## src/rtl/yuv_rgb_pkg.sv

```systemverilog
// Shared types, BT.601 full-range Q8 coefficients and the clamp helper for the
// YUV 4:2:2 -> RGB888 decode path.
package yuv_rgb_pkg;

  localparam int unsigned PIX_W = 8;   // unsigned pixel component width
  localparam int unsigned MUL_W = 18;  // signed chroma product intermediate
  localparam int unsigned T_W   = 10;  // signed chroma term after >>> 8
  localparam int unsigned SUM_W = 11;  // signed Y + term before clamping
  localparam int unsigned FRAC  = 8;   // Q8 fraction bits

  localparam logic signed [MUL_W-1:0] CR_V = 18'sd359;
  localparam logic signed [MUL_W-1:0] CG_U = 18'sd88;
  localparam logic signed [MUL_W-1:0] CG_V = 18'sd183;
  localparam logic signed [MUL_W-1:0] CB_U = 18'sd454;
  localparam logic signed [MUL_W-1:0] RND  = 18'sd128;

  typedef struct packed {
    logic [PIX_W-1:0] y0;
    logic [PIX_W-1:0] y1;
    logic [PIX_W-1:0] u;
    logic [PIX_W-1:0] v;
  } yuv422_pair_t;

  typedef struct packed {
    logic [PIX_W-1:0] r;
    logic [PIX_W-1:0] g;
    logic [PIX_W-1:0] b;
  } rgb888_t;

  // Saturate a signed 11-bit sum into 0..255.
  function automatic logic [PIX_W-1:0] clamp8(input logic signed [SUM_W-1:0] x);
    logic [PIX_W-1:0] res;
    if (x[SUM_W-1])
      res = '0;
    else if (x > 11'sd255)
      res = '1;
    else
      res = PIX_W'(x);
    return res;
  endfunction

endpackage

```

## src/rtl/yuv_pixel_recon.sv

```systemverilog
// Combinational reconstruction of one RGB888 pixel from its luma and the
// pair's shared chroma terms.
//   y             : unsigned luma
//   t_r/t_g/t_b   : signed chroma terms (R = Y+tR, G = Y-tG, B = Y+tB)
//   rgb_c         : clamped RGB pixel
import yuv_rgb_pkg::*;

module yuv_pixel_recon (
  input  logic        [PIX_W-1:0] y,
  input  logic signed [T_W-1:0]   t_r,
  input  logic signed [T_W-1:0]   t_g,
  input  logic signed [T_W-1:0]   t_b,
  output rgb888_t                 rgb_c
);

  logic signed [SUM_W-1:0] y_sx;
  logic signed [SUM_W-1:0] sum_r;
  logic signed [SUM_W-1:0] sum_g;
  logic signed [SUM_W-1:0] sum_b;

  assign y_sx  = $signed({3'b000, y});
  assign sum_r = y_sx + SUM_W'(t_r);
  assign sum_g = y_sx - SUM_W'(t_g);
  assign sum_b = y_sx + SUM_W'(t_b);

  assign rgb_c.r = clamp8(sum_r);
  assign rgb_c.g = clamp8(sum_g);
  assign rgb_c.b = clamp8(sum_b);

endmodule

```

## src/rtl/yuv422_to_rgb888.sv

```systemverilog
// Streaming YUV 4:2:2 pair -> two RGB888 pixels, two-stage valid/ready pipe.
//   clk, rst                 : clock, async active-high reset
//   i_valid/i_ready          : input pair handshake (i_ready is combinational)
//   i_y0, i_y1, i_u, i_v     : luma pair and shared chroma
//   o_valid/o_ready          : output pixel handshake
//   o_r, o_g, o_b            : registered RGB pixel
import yuv_rgb_pkg::*;

module yuv422_to_rgb888 (
  input  logic             clk,
  input  logic             rst,
  input  logic             i_valid,
  output logic             i_ready,
  input  logic [PIX_W-1:0] i_y0,
  input  logic [PIX_W-1:0] i_y1,
  input  logic [PIX_W-1:0] i_u,
  input  logic [PIX_W-1:0] i_v,
  output logic             o_valid,
  input  logic             o_ready,
  output logic [PIX_W-1:0] o_r,
  output logic [PIX_W-1:0] o_g,
  output logic [PIX_W-1:0] o_b
);

  yuv422_pair_t in_pair;
  assign in_pair = '{y0: i_y0, y1: i_y1, u: i_u, v: i_v};

  // Chroma terms from the incoming pair, captured into S1 on acceptance.
  logic signed [8:0]       du;
  logic signed [8:0]       dv;
  logic signed [MUL_W-1:0] acc_r;
  logic signed [MUL_W-1:0] acc_g;
  logic signed [MUL_W-1:0] acc_b;
  logic signed [T_W-1:0]   t_r_c;
  logic signed [T_W-1:0]   t_g_c;
  logic signed [T_W-1:0]   t_b_c;

  assign du    = $signed({1'b0, in_pair.u}) - 9'sd128;
  assign dv    = $signed({1'b0, in_pair.v}) - 9'sd128;
  assign acc_r = CR_V * MUL_W'(dv) + RND;
  assign acc_g = CG_U * MUL_W'(du) + CG_V * MUL_W'(dv) + RND;
  assign acc_b = CB_U * MUL_W'(du) + RND;
  assign t_r_c = T_W'(acc_r >>> FRAC);
  assign t_g_c = T_W'(acc_g >>> FRAC);
  assign t_b_c = T_W'(acc_b >>> FRAC);

  // S1: luma pair plus chroma terms.
  logic                  s1_valid, s1_valid_nxt;
  logic [PIX_W-1:0]      s1_y0, s1_y0_nxt;
  logic [PIX_W-1:0]      s1_y1, s1_y1_nxt;
  logic signed [T_W-1:0] s1_tr, s1_tr_nxt;
  logic signed [T_W-1:0] s1_tg, s1_tg_nxt;
  logic signed [T_W-1:0] s1_tb, s1_tb_nxt;

  // S2: the visible pixel is held in out_q; pix1_q waits for phase 1.
  logic    s2_valid, s2_valid_nxt;
  logic    phase, phase_nxt;
  rgb888_t out_q, out_nxt;
  rgb888_t pix1_q, pix1_nxt;

  rgb888_t rec0_c;
  rgb888_t rec1_c;

  yuv_pixel_recon u_recon0 (
    .y(s1_y0), .t_r(s1_tr), .t_g(s1_tg), .t_b(s1_tb), .rgb_c(rec0_c)
  );

  yuv_pixel_recon u_recon1 (
    .y(s1_y1), .t_r(s1_tr), .t_g(s1_tg), .t_b(s1_tb), .rgb_c(rec1_c)
  );

  // S2 can take a new pair when empty or when its last pixel leaves this edge.
  logic move_c;
  logic in_hs_c;
  logic out_hs_c;

  assign move_c   = s1_valid && (!s2_valid || (phase && o_ready));
  assign i_ready  = !s1_valid || move_c;
  assign in_hs_c  = i_valid && i_ready;
  assign out_hs_c = s2_valid && o_ready;

  // Next-state for both stages.
  always_comb begin
    s1_valid_nxt = s1_valid;
    s1_y0_nxt    = s1_y0;
    s1_y1_nxt    = s1_y1;
    s1_tr_nxt    = s1_tr;
    s1_tg_nxt    = s1_tg;
    s1_tb_nxt    = s1_tb;
    s2_valid_nxt = s2_valid;
    phase_nxt    = phase;
    out_nxt      = out_q;
    pix1_nxt     = pix1_q;

    if (in_hs_c) begin
      s1_valid_nxt = 1'b1;
      s1_y0_nxt    = in_pair.y0;
      s1_y1_nxt    = in_pair.y1;
      s1_tr_nxt    = t_r_c;
      s1_tg_nxt    = t_g_c;
      s1_tb_nxt    = t_b_c;
    end else if (move_c) begin
      s1_valid_nxt = 1'b0;
    end

    if (move_c) begin
      s2_valid_nxt = 1'b1;
      phase_nxt    = 1'b0;
      out_nxt      = rec0_c;
      pix1_nxt     = rec1_c;
    end else if (out_hs_c) begin
      if (!phase) begin
        phase_nxt = 1'b1;
        out_nxt   = pix1_q;
      end else begin
        s2_valid_nxt = 1'b0;
        phase_nxt    = 1'b0;
      end
    end
  end

  // State registers.
  always_ff @(posedge clk or posedge rst) begin
    if (rst) begin
      s1_valid <= 1'b0;
      s1_y0    <= '0;
      s1_y1    <= '0;
      s1_tr    <= '0;
      s1_tg    <= '0;
      s1_tb    <= '0;
      s2_valid <= 1'b0;
      phase    <= 1'b0;
      out_q    <= '0;
      pix1_q   <= '0;
    end else begin
      s1_valid <= s1_valid_nxt;
      s1_y0    <= s1_y0_nxt;
      s1_y1    <= s1_y1_nxt;
      s1_tr    <= s1_tr_nxt;
      s1_tg    <= s1_tg_nxt;
      s1_tb    <= s1_tb_nxt;
      s2_valid <= s2_valid_nxt;
      phase    <= phase_nxt;
      out_q    <= out_nxt;
      pix1_q   <= pix1_nxt;
    end
  end

  assign o_valid = s2_valid;
  assign o_r     = out_q.r;
  assign o_g     = out_q.g;
  assign o_b     = out_q.b;

endmodule

```

## config.mk

```make
export PLATFORM = ihp-sg13g2
export DESIGN_NAME = yuv422_to_rgb888
export DESIGN_NICKNAME = d
export VERILOG_FILES = /design/src/rtl/yuv_rgb_pkg.sv /design/src/rtl/yuv_pixel_recon.sv /design/src/rtl/yuv422_to_rgb888.sv
export SDC_FILE = /design/constraint.sdc
export NUM_CORES = 1
export LEC_CHECK = 0
export ABC_AREA = 1
export BUFFER_PORTS_ARGS = -buffer_cell sg13g2_buf_2
export CORE_ASPECT_RATIO = 1.75
export CORE_MARGIN = 20
export CORE_UTILIZATION = 35
export CTS_BUF_LIST = sg13g2_buf_8
export DETAILED_ROUTE_END_ITERATION = 8
export PLACE_DENSITY = 0.53
export SETUP_SLACK_MARGIN = 0.4
export SLEW_MARGIN = 10
export SYNTH_ARGS = -nofsm -noshare
export SYNTH_HDL_FRONTEND = slang
export SYNTH_SLANG_ARGS = --single-unit
```

## constraint.sdc

```tcl
create_clock -name clk -period 3.2 [get_ports clk]
set_input_delay 0.48 -clock clk [delete_from_list [all_inputs] [get_ports clk]]
set_output_delay 0.48 -clock clk [all_outputs]
set_load 0.005 [all_outputs]
```

# ---- After elaboration in Yosys (flattened, before gate mapping)
# Cells that the tools add are included.
dict set report totals {
  input_bits 36
  out_inout_bits 26
  register_bits 97
}
dict set report classes {
  add_sub_neg 12
  muxes 23
  n_lt_le_gt_ge 6
  n_reduce_logical 13
  eq_ne 1
  n_mul 4
}
# cell count
set op_table {}
lappend op_table {{2-to-1 mux 8 bit} 12}
lappend op_table {{2-to-1 mux 24 bit} 3}
lappend op_table {{> comparator 11 x 9 -> 1 bit (second input constant)} 6}
lappend op_table {{adder 18 x 9 -> 18 bit (second input constant)} 3}
lappend op_table {{adder 9 x 10 -> 11 bit} 4}
lappend op_table {{subtractor 9 x 10 -> 11 bit} 2}
lappend op_table {{adder 17 x 18 -> 18 bit} 1}
lappend op_table {{multiplier 10 x 9 -> 18 bit (first input constant)} 1}
lappend op_table {{multiplier 9 x 9 -> 18 bit (first input constant)} 1}
lappend op_table {{subtractor 8 x 8 -> 9 bit (second input constant)} 2}
lappend op_table {{multiplier 9 x 9 -> 17 bit (first input constant)} 1}
lappend op_table {{multiplier 5 x 9 -> 14 bit (first input constant)} 1}
lappend op_table {{2-to-1 mux 1 bit} 8}
lappend op_table {{nonzero test 2 bit} 3}
lappend op_table {{logical AND 1 bit} 4}
lappend op_table {{AND reduction 2 bit} 2}
lappend op_table {{zero test 1 bit} 2}
lappend op_table {{logical OR 1 bit} 2}
lappend op_table {{!= test 2 x 1 -> 1 bit (second input constant)} 1}

# ---- Logic depth before layout (Yosys ltp)
# Gate-level depths: netlist (run 1).
dict set report logic_depth {
  ltp_word 6
  mapped_depth 34
  ltp_nobuf 33
}

# ---- Hierarchy
# Synthesis (run 1) repeated with hierarchy kept, for this count alone.
dict set report hier_totals {
  cells_unflattened 1523
  area_unflattened_um2 18527.9
}
# module instances area_per_inst_um2 cells_each
set modules_own_cells {}
lappend modules_own_cells {yuv422_to_rgb888 1 14859.2 1141}
lappend modules_own_cells {yuv_pixel_recon 2 1834.3 191}

# ---- Worst setup path after synthesis (run 1)
# Ideal clock, no wire load.
dict set report synth_path {
  kind {input-to-reg}
  from {input i_v[3]}
  to {register s1_tg[9]}
  path_buffers 1
  arrival_time_ns 2.548
  path_stages 24
  setup_ns 0.123
  t_required_ns 3.077
  slack_ns 0.528
  path_cell_list {buf_8 > xor2_1 > inv_2 > nand2_2 > nand2_2 > xor2_1 > nand2_1 > o21ai_1 > xor2_1 > a21oi_2 > nor2_2 > or2_1 > nand2_2 > nor2_2 > a21oi_2 > xor2_1 > xor2_1 > nand2_1 > nor2b_2 > nand3_1 > nand2_2 > nand3_1 > nand2b_1 > o21ai_1}
}
dict set report synth_between {
  elab_chain_cells 4
}
# element line_no
set synth_lines {}
lappend synth_lines {{start, declared} yuv422_to_rgb888.sv:17} ;# input logic [PIX_W-1:0] i_v,
lappend synth_lines {{subtractor 8 x 8 -> 9 bit} yuv422_to_rgb888.sv:39} ;# assign dv = $signed({1'b0, in_pair.v}) - 9'sd128;
lappend synth_lines {{multiplier 9 x 9 -> 18 bit} yuv422_to_rgb888.sv:41} ;# assign acc_g = CG_U * MUL_W'(du) + CG_V * MUL_W'(dv) + RND;
lappend synth_lines {{adder 17 x 18 -> 18 bit} yuv422_to_rgb888.sv:41}
lappend synth_lines {{adder 18 x 9 -> 18 bit} yuv422_to_rgb888.sv:41}
lappend synth_lines {{end signal, assigned} yuv422_to_rgb888.sv:140} ;# s1_tg <= s1_tg_nxt;
lappend synth_lines {{end, declared} yuv422_to_rgb888.sv:52} ;# logic signed [T_W-1:0] s1_tg, s1_tg_nxt;
# Every way passes these cells.
# A chain may end at the register's enable or synchronous reset.

# ---- Final worst setup path (run 1)
dict set report layout_path {
  from {input i_v[5]}
  to {register s1_tg[9]}
}
# The elaborated chain is that of the path after synthesis.

==> impl_metrics.json, run 1 <==
{
  "avgSynthCellArea_um2": 11.9,
  "grt_usage_pct": 6.69,
  "setup_tns_ns": 0,
  "irDropWorstVdd_v": 0.0194,
  "clk_path_buf_depth": 2,
  "cp_max_fo": 5,
  "nets": 1671,
  "hold_viol": 0,
  "start_util_pct": 35.9,
  "syn_inst": 1490,
  "drv_slew": 0,
  "violations": "fanout limit",
  "tap_cells": 0,
  "n_antenna_cell": 0,
  "final_cells": 1635,
  "yosys_register_bits": 94,
  "cp-end-kind": "flop",
  "dp.cells": 1554,
  "floorplan.rows": 77,
  "cts.sinks": 94,
  "antenna_left": 0,
  "drv_fanout": 1,
  "routed_wl_um": 36300,
  "cts_root_buf": "buf_8",
  "start_kind": "input pin",
  "dp_hpwl_um": 30600,
  "firstDrtPassIters": 4,
  "die_w_um": 210,
  "vias": 9318,
  "drc": 0,
  "via_per_inst": 5.70,
  "post-route-min-period_ns": 2.64,
  "die-area_um2": 70800,
  "cts_tree": "built",
  "min_path_type": "flop to flop",
  "clock_latency_ns": 0.24,
  "num_io_pins": 62,
  "final_cell_mix": "nand2_1, inv_1, xnor2_1, nor2_1, a21oi_1",
  "area_delta_synth_final_pct": 8.71,
  "crit_type": "input pin to flop",
  "postPlaceCellArea_um2": 18000,
  "power_density_nw_per_um2": 402,
  "drt_iter0_markers": 370,
  "slew_headroom_pct": 84.0,
  "p_leak_nw": 1950,
  "yosys_warnings": 1,
  "grt_max_degree": 17,
  "fp.coreArea_um2": 49300,
  "timing.final.crit_share_pct": 82.6,
  "drive_gt1_share_pct": 11.6,
  "die_h_um": 337,
  "grt_pass1_wl_um": 54800,
  "cts_buffers": 17,
  "synthFlopType": "dfrbpq_1",
  "ys_seq_area_share_pct": 26.0,
  "design_area_um2": 19200,
  "synth_area_um2": 17700,
  "htreeDepth": 4,
  "wl_per_cell_um": 22.2,
  "gr-total-overflow": 0,
  "yosysUniqueCellTypes": 30,
  "status": "complete, but fails checks",
  "antenna_found_initial": 0,
  "syn-num-nets": 1526,
  "cp_data_arrival_time_ns": 2.77,
  "clk_pin_slew_ns": 0.03,
  "crit_required_ns": 3.32,
  "portBuffers": 61,
  "gp_congestion": 0.519,
  "fmax_mhz": 378,
  "finalSetupViolCount": 0,
  "grt_pass1_vias": 8860,
  "maxCapViolCount": 0,
  "mostFrequentLayoutCell": "nand2_1",
  "worstMarginPinSlew_ns": 0.402,
  "fin_skew_ns": 0.00883,
  "rsz0062_at_grt": "true"
}
[synth_stat cells, drive strengths merged (9+ instances only)]
| cell type | number | area (um2) |
|---|---|---|
| a21o | 57 | 724 |
| a21oi | 133 | 1220 |
| a22oi | 14 | 152 |
| and2 | 16 | 145 |
| buf | 60 | 664 |
| dfrbpq | 94 | 4600 |
| inv | 166 | 929 |
| nand2 | 327 | 2510 |
| nand2b | 39 | 354 |
| nand3 | 70 | 635 |
| nand3b | 9 | 114 |
| nor2 | 143 | 1070 |
| nor2b | 35 | 325 |
| o21ai | 79 | 717 |
| or2 | 10 | 90.7 |
| xnor2 | 144 | 2090 |
| xor2 | 84 | 1220 |
[worst max-delay path, stage by stage]
cell      delay, ns
buf_2          0.10
nand2_2        0.10
buf_4          0.10
inv_4          0.04
xnor2_1        0.14
xnor2_1        0.13
buf_2          0.12
xor2_1         0.16
nand2_1        0.10
nand2_2        0.05
nand2_2        0.07
nand2_2        0.05
nand3b_1       0.10
nand3_1        0.13
nand2_2        0.06
nand2_2        0.05
nand2_2        0.04
nand2_2        0.06
nand3_1        0.05
nand3_1        0.10
nand2_2        0.05
nand2_2        0.06
nand2_2        0.04
nand3_1        0.12
nand2_2        0.06
nand3_1        0.09
nand2b_1       0.06
o21ai_1        0.04
[layout make-up]
type | count | area (um2)
clock buffer | 17 | 401
clock inverter | 2 | 10.9
fill | 3320 | 30100
inverter | 166 | 934
multi-input combinational | 1170 | 11600
sequential | 94 | 4600
timing repair buffer | 186 | 1660
[per-stage QoR]
| stage | worst slack (ns) | power (mW) | util (%) | hold WS [ns] |
|---|---|---|---|---|
| after floorplan | 0.528 | 5.97 | - | 0.268 |
| after global placement | 0.165 | 6.87 | 36.6 | 0.283 |
| after detailed placement | 0.193 | 6.91 | 36.6 | 0.285 |
| after CTS | 0.453 | 7.61 | 37.4 | 0.294 |
| after global routing | 0.367 | 8.39 | 39.0 | 0.303 |
| final | 0.557 | 7.73 | 39.0 | 0.289 |
[flip-flops by register name, summed over array words and instances (netlist names)]
signal    cells
pix1_q       24
s1_tb         9
s1_tg         9
s1_tr         9
o_b           8
o_g           8
o_r           8
s1_y0         8
s1_y1         8
o_valid       1
phase         1
s1_valid      1
[cell families (layout without fill, tap and decap cells)]
| kind of cell | after synthesis | count (layout) | synth area share [%] |
|---|---|---|---|
| flops | 94 | 94 | 26.0 |
| xor+xnor | 228 | 228 | 18.7 |
| buf+inv | 226 | 371 | 9.01 |
| compound gates | 283 | 283 | 15.9 |
| simple gates | 657 | 657 | 30.1 |
| mux | 2 | 2 | 0.205 |
[layer usage]
layer	part of all wire (%)	up-vias	global-route usage, %	routed length, um
Metal3	36	181	8.74	13000
Metal4	3.9	0	0.113	1420
Metal2	60	4072	19.2	21900
Metal5	0	-	0	0
Metal1	-	5065	-	-
[where the power goes]
group	internal (mW)	total, mW	switching [mW]
Sequential	2.38	2.73	0.350
Combinational	1.86	4.33	2.46
Clock	0.388	0.674	0.284
[final timing paths]
path	start	endpoint	slack [ns]	depth (start not counted)
setup reg to reg	s1_y0[1]	o_b[6]	0.97	16
hold / removal	pix1_q[10]	pix1_q[10]	0.29	2
hold reg to reg	pix1_q[10]	pix1_q[10]	0.29	2
max in group asynchronous	rst	o_b[3]	1.90	5
setup / recovery	i_v[5]	s1_tg[9]	0.56	28
min in group asynchronous	rst	s1_y0[5]	0.63	2
[timing repair]
action / in CTS / in global routing
gates resized for setup: 0 / 59
setup endpoints to repair: 0 / 11
hold buffers: 0 / 0
endpoints found under the hold margin: 0 / 0
setup buffers: 0 / 62
(Power assumes the default switching activity.)
==> inputs of run 2 (changes only) <==
clock period = 2.57 ns   (was 3.2 ns; I/O delays follow)
==> impl_metrics.json, run 2 (synthesis gave the netlist of run 1 again) <==
{
  "postPlaceCellArea_um2": 20200,
  "cp-end-kind": "flop",
  "slowest_delay_ns": 0.14,
  "dp_hpwl_um": 32400,
  "holdWs_ns": 0.290,
  "r2r-start": "s1_tr[1]",
  "clk_path_buf_depth": 3,
  "route.metal3.wl_um": 13200,
  "start_util_pct": 35.9,
  "firstDrtPassIters": 5,
  "worst-path-buf-inv": 11,
  "maxCapViolCount": 0,
  "mostFrequentLayoutCell": "buf_1",
  "metal4RoutedLength_um": 1770,
  "min-delay-start": "pix1_q[18]",
  "die_h_um": 337,
  "grt_pass1_vias": 9947,
  "wl_metal2_um": 24000,
  "cts_root_buf": "buf_8",
  "antenna_found_initial": 0,
  "seqPwrFrac_pct": 31.6,
  "drive_gt1_share_pct": 16.2,
  "fin_skew_ns": 0.00590,
  "drc": 0,
  "crit_required_ns": 2.70,
  "post-route-min-period_ns": 2.47,
  "startpoint": "i_u[4]",
  "hold_viol": 0,
  "final_cell_mix": "buf_1, nand2_1, inv_1, xnor2_1, nor2_1",
  "htreeDepth": 4,
  "largest_reg_flops": 24,
  "clkPwrFrac_pct": 10.5,
  "nets": 2011,
  "n_antenna_cell": 0,
  "fmax_mhz": 404,
  "start_kind": "input pin",
  "clock_latency_ns": 0.25,
  "design_area_um2": 22500,
  "grt_usage_pct": 7.26,
  "slew_headroom_pct": 87.2,
  "p_total_mw": 10.8,
  "switching_share_pct": 39.0,
  "drv_fanout": 0,
  "floorplan.rows": 77,
  "p_leak_nw": 1760,
  "setup_tns_ns": 0,
  "grt_max_degree": 9,
  "routed_wl_um": 39000,
  "internal_power_mw": 6.57,
  "drv_slew": 0,
  "crit_type": "input pin to flop",
  "rsz0062_at_grt": "true",
  "antenna_left": 0,
  "die-area_um2": 70800,
  "min_path_type": "flop to flop",
  "timing.final.crit_share_pct": 96.2,
  "gr-total-overflow": 0,
  "cp_data_arrival_time_ns": 2.60,
  "drt_iter0_markers": 431,
  "vias": 10300,
  "crit_top_cell": "buf_1",
  "via_per_inst": 5.21,
  "power.switching_mw": 4.20,
  "crit_family": "buffers and inverters",
  "cp_max_fo": 3,
  "irDropWorstVdd_v": 0.0281,
  "largest-register": "pix1_q",
  "wl_per_cell_um": 19.7,
  "cts.sinks": 94,
  "cts_tree": "built",
  "die_w_um": 210,
  "gp_congestion": 0.524,
  "fill_cells": 3257,
  "worstMarginPinSlew_ns": 0.320,
  "tap_cells": 0,
  "grt_pass1_wl_um": 60300,
  "clk_pin_slew_ns": 0.03,
  "fp.coreArea_um2": 49300,
  "num_io_pins": 62,
  "finalSetupViolCount": 0,
  "cp_slowest_cell": "xnor2_1",
  "portBuffers": 61,
  "area_delta_synth_final_pct": 27.1,
  "pwr-share-comb_pct": 57.9,
  "final_core_util_pct": 45.6,
  "status": "finished, final reports clean",
  "power_density_nw_per_um2": 479,
  "cts_buffers": 25
}
-- run 2: cell types whose count changed in the layout (fill, tap and decap cells not counted), sizes merged --
cell and delta:
buf +340
-- run 2: worst register-to-register path, delay by kind of cell, from the launching register on --
family                    cells  stage delay, ns
buffers and inverters         3            0.21
DFF                           1            0.24
xor gates and xnor gates      1            0.17
and+or+nand+nor               6            0.47
AOI/OAI and AO/OA             8            0.81
-- run 2: power by group through the flow --
stage               Combinational (mW)  Sequential, mW  Clock, mW
detailed placement                5.64            3.43          0
CTS                               5.96            3.41       1.15
floorplan                         4.29            3.17          0
global placement                  5.57            3.42          0
global route                      6.99            3.48       1.22
finish                            6.23            3.40       1.13
-- run 2: layout make-up --
class / count / area, um2 / area share, %
sequential: 94 / 4610 / 20.5
clock inverter: 2 / 10.9 / 0.0484
clock buffer: 25 / 590 / 2.62
multi-input combinational: 1170 / 11900 / 53.0
inverter: 166 / 956 / 4.25
timing repair buffer: 518 / 4410 / 19.6
-- run 2: per-layer routing --
layer | GRT usage (%) | share of wire (%) | up-vias
Metal3 | 8.99 | 34 | 209
Metal2 | 21.4 | 62 | 4328
Metal5 | 0 | 0 | -
Metal1 | - | - | 5748
Metal4 | 0.195 | 4.5 | 0
-- run 2: through the flow --
stage / instances / worst slack [ns]
after detailed placement: 1835 / -0.253
after CTS: 1936 / 0.147
after floorplan: 1490 / 0.0206
after global placement: 1835 / -0.196
final: 1975 / 0.0965
after global routing: 1975 / -0.0682
-- run 2: worst paths after layout --
check                             end  slack [ns]  cells after the start
max                          s1_tg[4]         0.1                     29
min                        pix1_q[18]        0.29                      2
max reg2reg                    o_r[7]        0.56                     18
min reg2reg                pix1_q[18]        0.29                      2
max in group asynchronous   pix1_q[2]        1.46                      5
min in group asynchronous  pix1_q[20]        0.44                      2
-- run 2: repair_timing --
action | in CTS | in global routing
endpoints found under the setup margin | 20 | 65
setup buffers | 74 | 39
resized for setup | 75 | 92
pin swaps | 87 | 83
hold buffers | 0 | 0
==> inputs of run 3 (changes only) <==
clock period = 2.3 ns   (was 2.57 ns; I/O delays follow)
==> impl_metrics.json, run 3 (synthesis gave the netlist of run 1 again) <==
{
  "status": "complete, but fails checks",
  "violations": "setup timing",
  "cts_root_buf": "buf_8",
  "power_density_nw_per_um2": 542,
  "final_cell_mix": "buf_1, nand2_1, xnor2_1, inv_1, nor2_1",
  "setup_tns_ns": -1.07,
  "maxCapViolCount": 0,
  "route.metal3.wl_um": 13500,
  "drive_gt1_share_pct": 17.6,
  "htreeDepth": 4,
  "rsz0062_at_grt": "true",
  "post-route-min-period_ns": 2.50,
  "holdWs_ns": 0.274,
  "wl_per_cell_um": 19.1,
  "grt_pass1_wl_um": 63600,
  "finalSetupViolCount": 15,
  "start_util_pct": 35.9,
  "setup_ws_ns": -0.198,
  "p_total_mw": 13.1,
  "clk_path_buf_depth": 3,
  "vias": 11100,
  "grt_usage_pct": 7.60,
  "drc": 0,
  "nets": 2199,
  "clock_latency_ns": 0.25,
  "die-area_um2": 70800,
  "slew_headroom_pct": 88.7,
  "antenna_found_initial": 0,
  "antenna_left": 0,
  "cp-end-kind": "flop",
  "crit_required_ns": 2.43,
  "gp_congestion": 0.523,
  "r2r-start": "s1_y0[1]",
  "hold_buffers": 0,
  "cp-endpoint": "s1_tg[0]",
  "drv_fanout": 0,
  "fin_skew_ns": 0.00656,
  "metal4RoutedLength_um": 2700,
  "cts_buffers": 25,
  "floorplan.rows": 77,
  "irDropWorstVdd_v": 0.0250,
  "grt_pass1_vias": 10400,
  "final_core_util_pct": 48.9,
  "cp_max_fo": 6,
  "largest-register": "pix1_q",
  "fp.coreArea_um2": 49300,
  "num_io_pins": 62,
  "drt_iter0_markers": 635,
  "startpoint": "i_v[3]",
  "cts_tree": "built",
  "via_per_inst": 5.15,
  "cts.sinks": 94,
  "reg2reg_slack_ns": 0.21,
  "cp_data_arrival_time_ns": 2.63,
  "drv_slew": 0,
  "min_path_cells": 3,
  "routed_wl_um": 41300,
  "portBuffers": 61,
  "die_w_um": 210,
  "crit_type": "input pin to flop",
  "die_h_um": 337,
  "n_antenna_cell": 0,
  "worstReg2RegEnd": "o_r[2]",
  "mostFrequentLayoutCell": "buf_1",
  "ff2ff_path_depth": 22,
  "clk_pin_slew_ns": 0.03,
  "timing.final.crit_share_pct": 109,
  "tap_cells": 0,
  "min_path_type": "input pin to flop",
  "fmax_mhz": 400,
  "p_leak_nw": 1680,
  "dp_hpwl_um": 32900,
  "wl_metal2_um": 25100,
  "worstMarginPinSlew_ns": 0.283,
  "area_delta_synth_final_pct": 36.5,
  "gr-total-overflow": 0,
  "start_kind": "input pin",
  "firstDrtPassIters": 4,
  "grt_max_degree": 9,
  "hold_viol": 0,
  "largest_reg_flops": 24
}
run 3: cell types whose count changed in the layout (fill, tap and decap cells not counted), sizes merged:
cell / before / now
buf: 543 / 731
run 3: metrics by stage:
step | std cells | worst slack [ns] | instance area (um2)
final | 2163 | -0.198 | 24100
after global routing | 2163 | -0.390 | 24100
after CTS | 2112 | -0.0727 | 23300
after detailed placement | 1936 | -0.551 | 20900
after global placement | 1936 | -0.500 | 20900
after floorplan | 1490 | -0.209 | 17800
run 3: layer usage:
layer   part of all wire [%]  GRT usage (%)  vias to the layer above
Metal1                     -              -                     6122
Metal2                    61           22.8                     4714
Metal3                    33           9.08                      310
Metal4                   6.5          0.240                        0
Metal5                     0              0                        -
run 3: worst min path at each step:
stage / slack, ns / from / to
floorplan: 0.27 / s1_tb[9] / s1_tb[9]
global placement: 0.28 / s1_tr[9] / s1_tr[9]
detailed placement: 0.29 / s1_tb[9] / s1_tb[9]
CTS: 0.25 / i_y0[4] / s1_y0[4]
global route: 0.25 / o_ready / phase
finish: 0.27 / o_ready / phase
run 3: power by group:
part           internal, mW  switching [mW]
clock network         0.801           0.460
registers              3.33           0.467
logic                  3.80            4.22
run 3: final cells by class:
class | instances | area (um2)
inverter | 166 | 969
fill | 3164 | 25200
timing repair buffer | 706 | 5890
sequential | 94 | 4620
clock buffer | 25 | 590
clock inverter | 2 | 10.9
multi-input combinational | 1170 | 12100
run 3: what timing repair did:
| item | in CTS | in global routing |
|---|---|---|
| setup buffers | 149 | 51 |
| setup endpoints to repair | 69 | 71 |
| cloned | 0 | 0 |
| gates resized for setup | 134 | 94 |
| pin swaps | 106 | 89 |
run 3: critical path: stages:
cell      delay, ns
buf_16         0.06
xor2_1         0.12
buf_2          0.12
nand2_2        0.08
nand2_2        0.05
xor2_1         0.16
xor2_1         0.20
xor2_1         0.17
nand2b_1       0.12
nand3b_1       0.13
nand2_2        0.07
nand2_2        0.06
nand2_2        0.05
nand2_2        0.06
nand2_2        0.05
buf_1          0.08
buf_2          0.08
buf_2          0.07
buf_2          0.07
buf_2          0.07
buf_1          0.07
buf_1          0.06
buf_1          0.06
buf_1          0.07
xnor2_1        0.10
a21oi_1        0.08
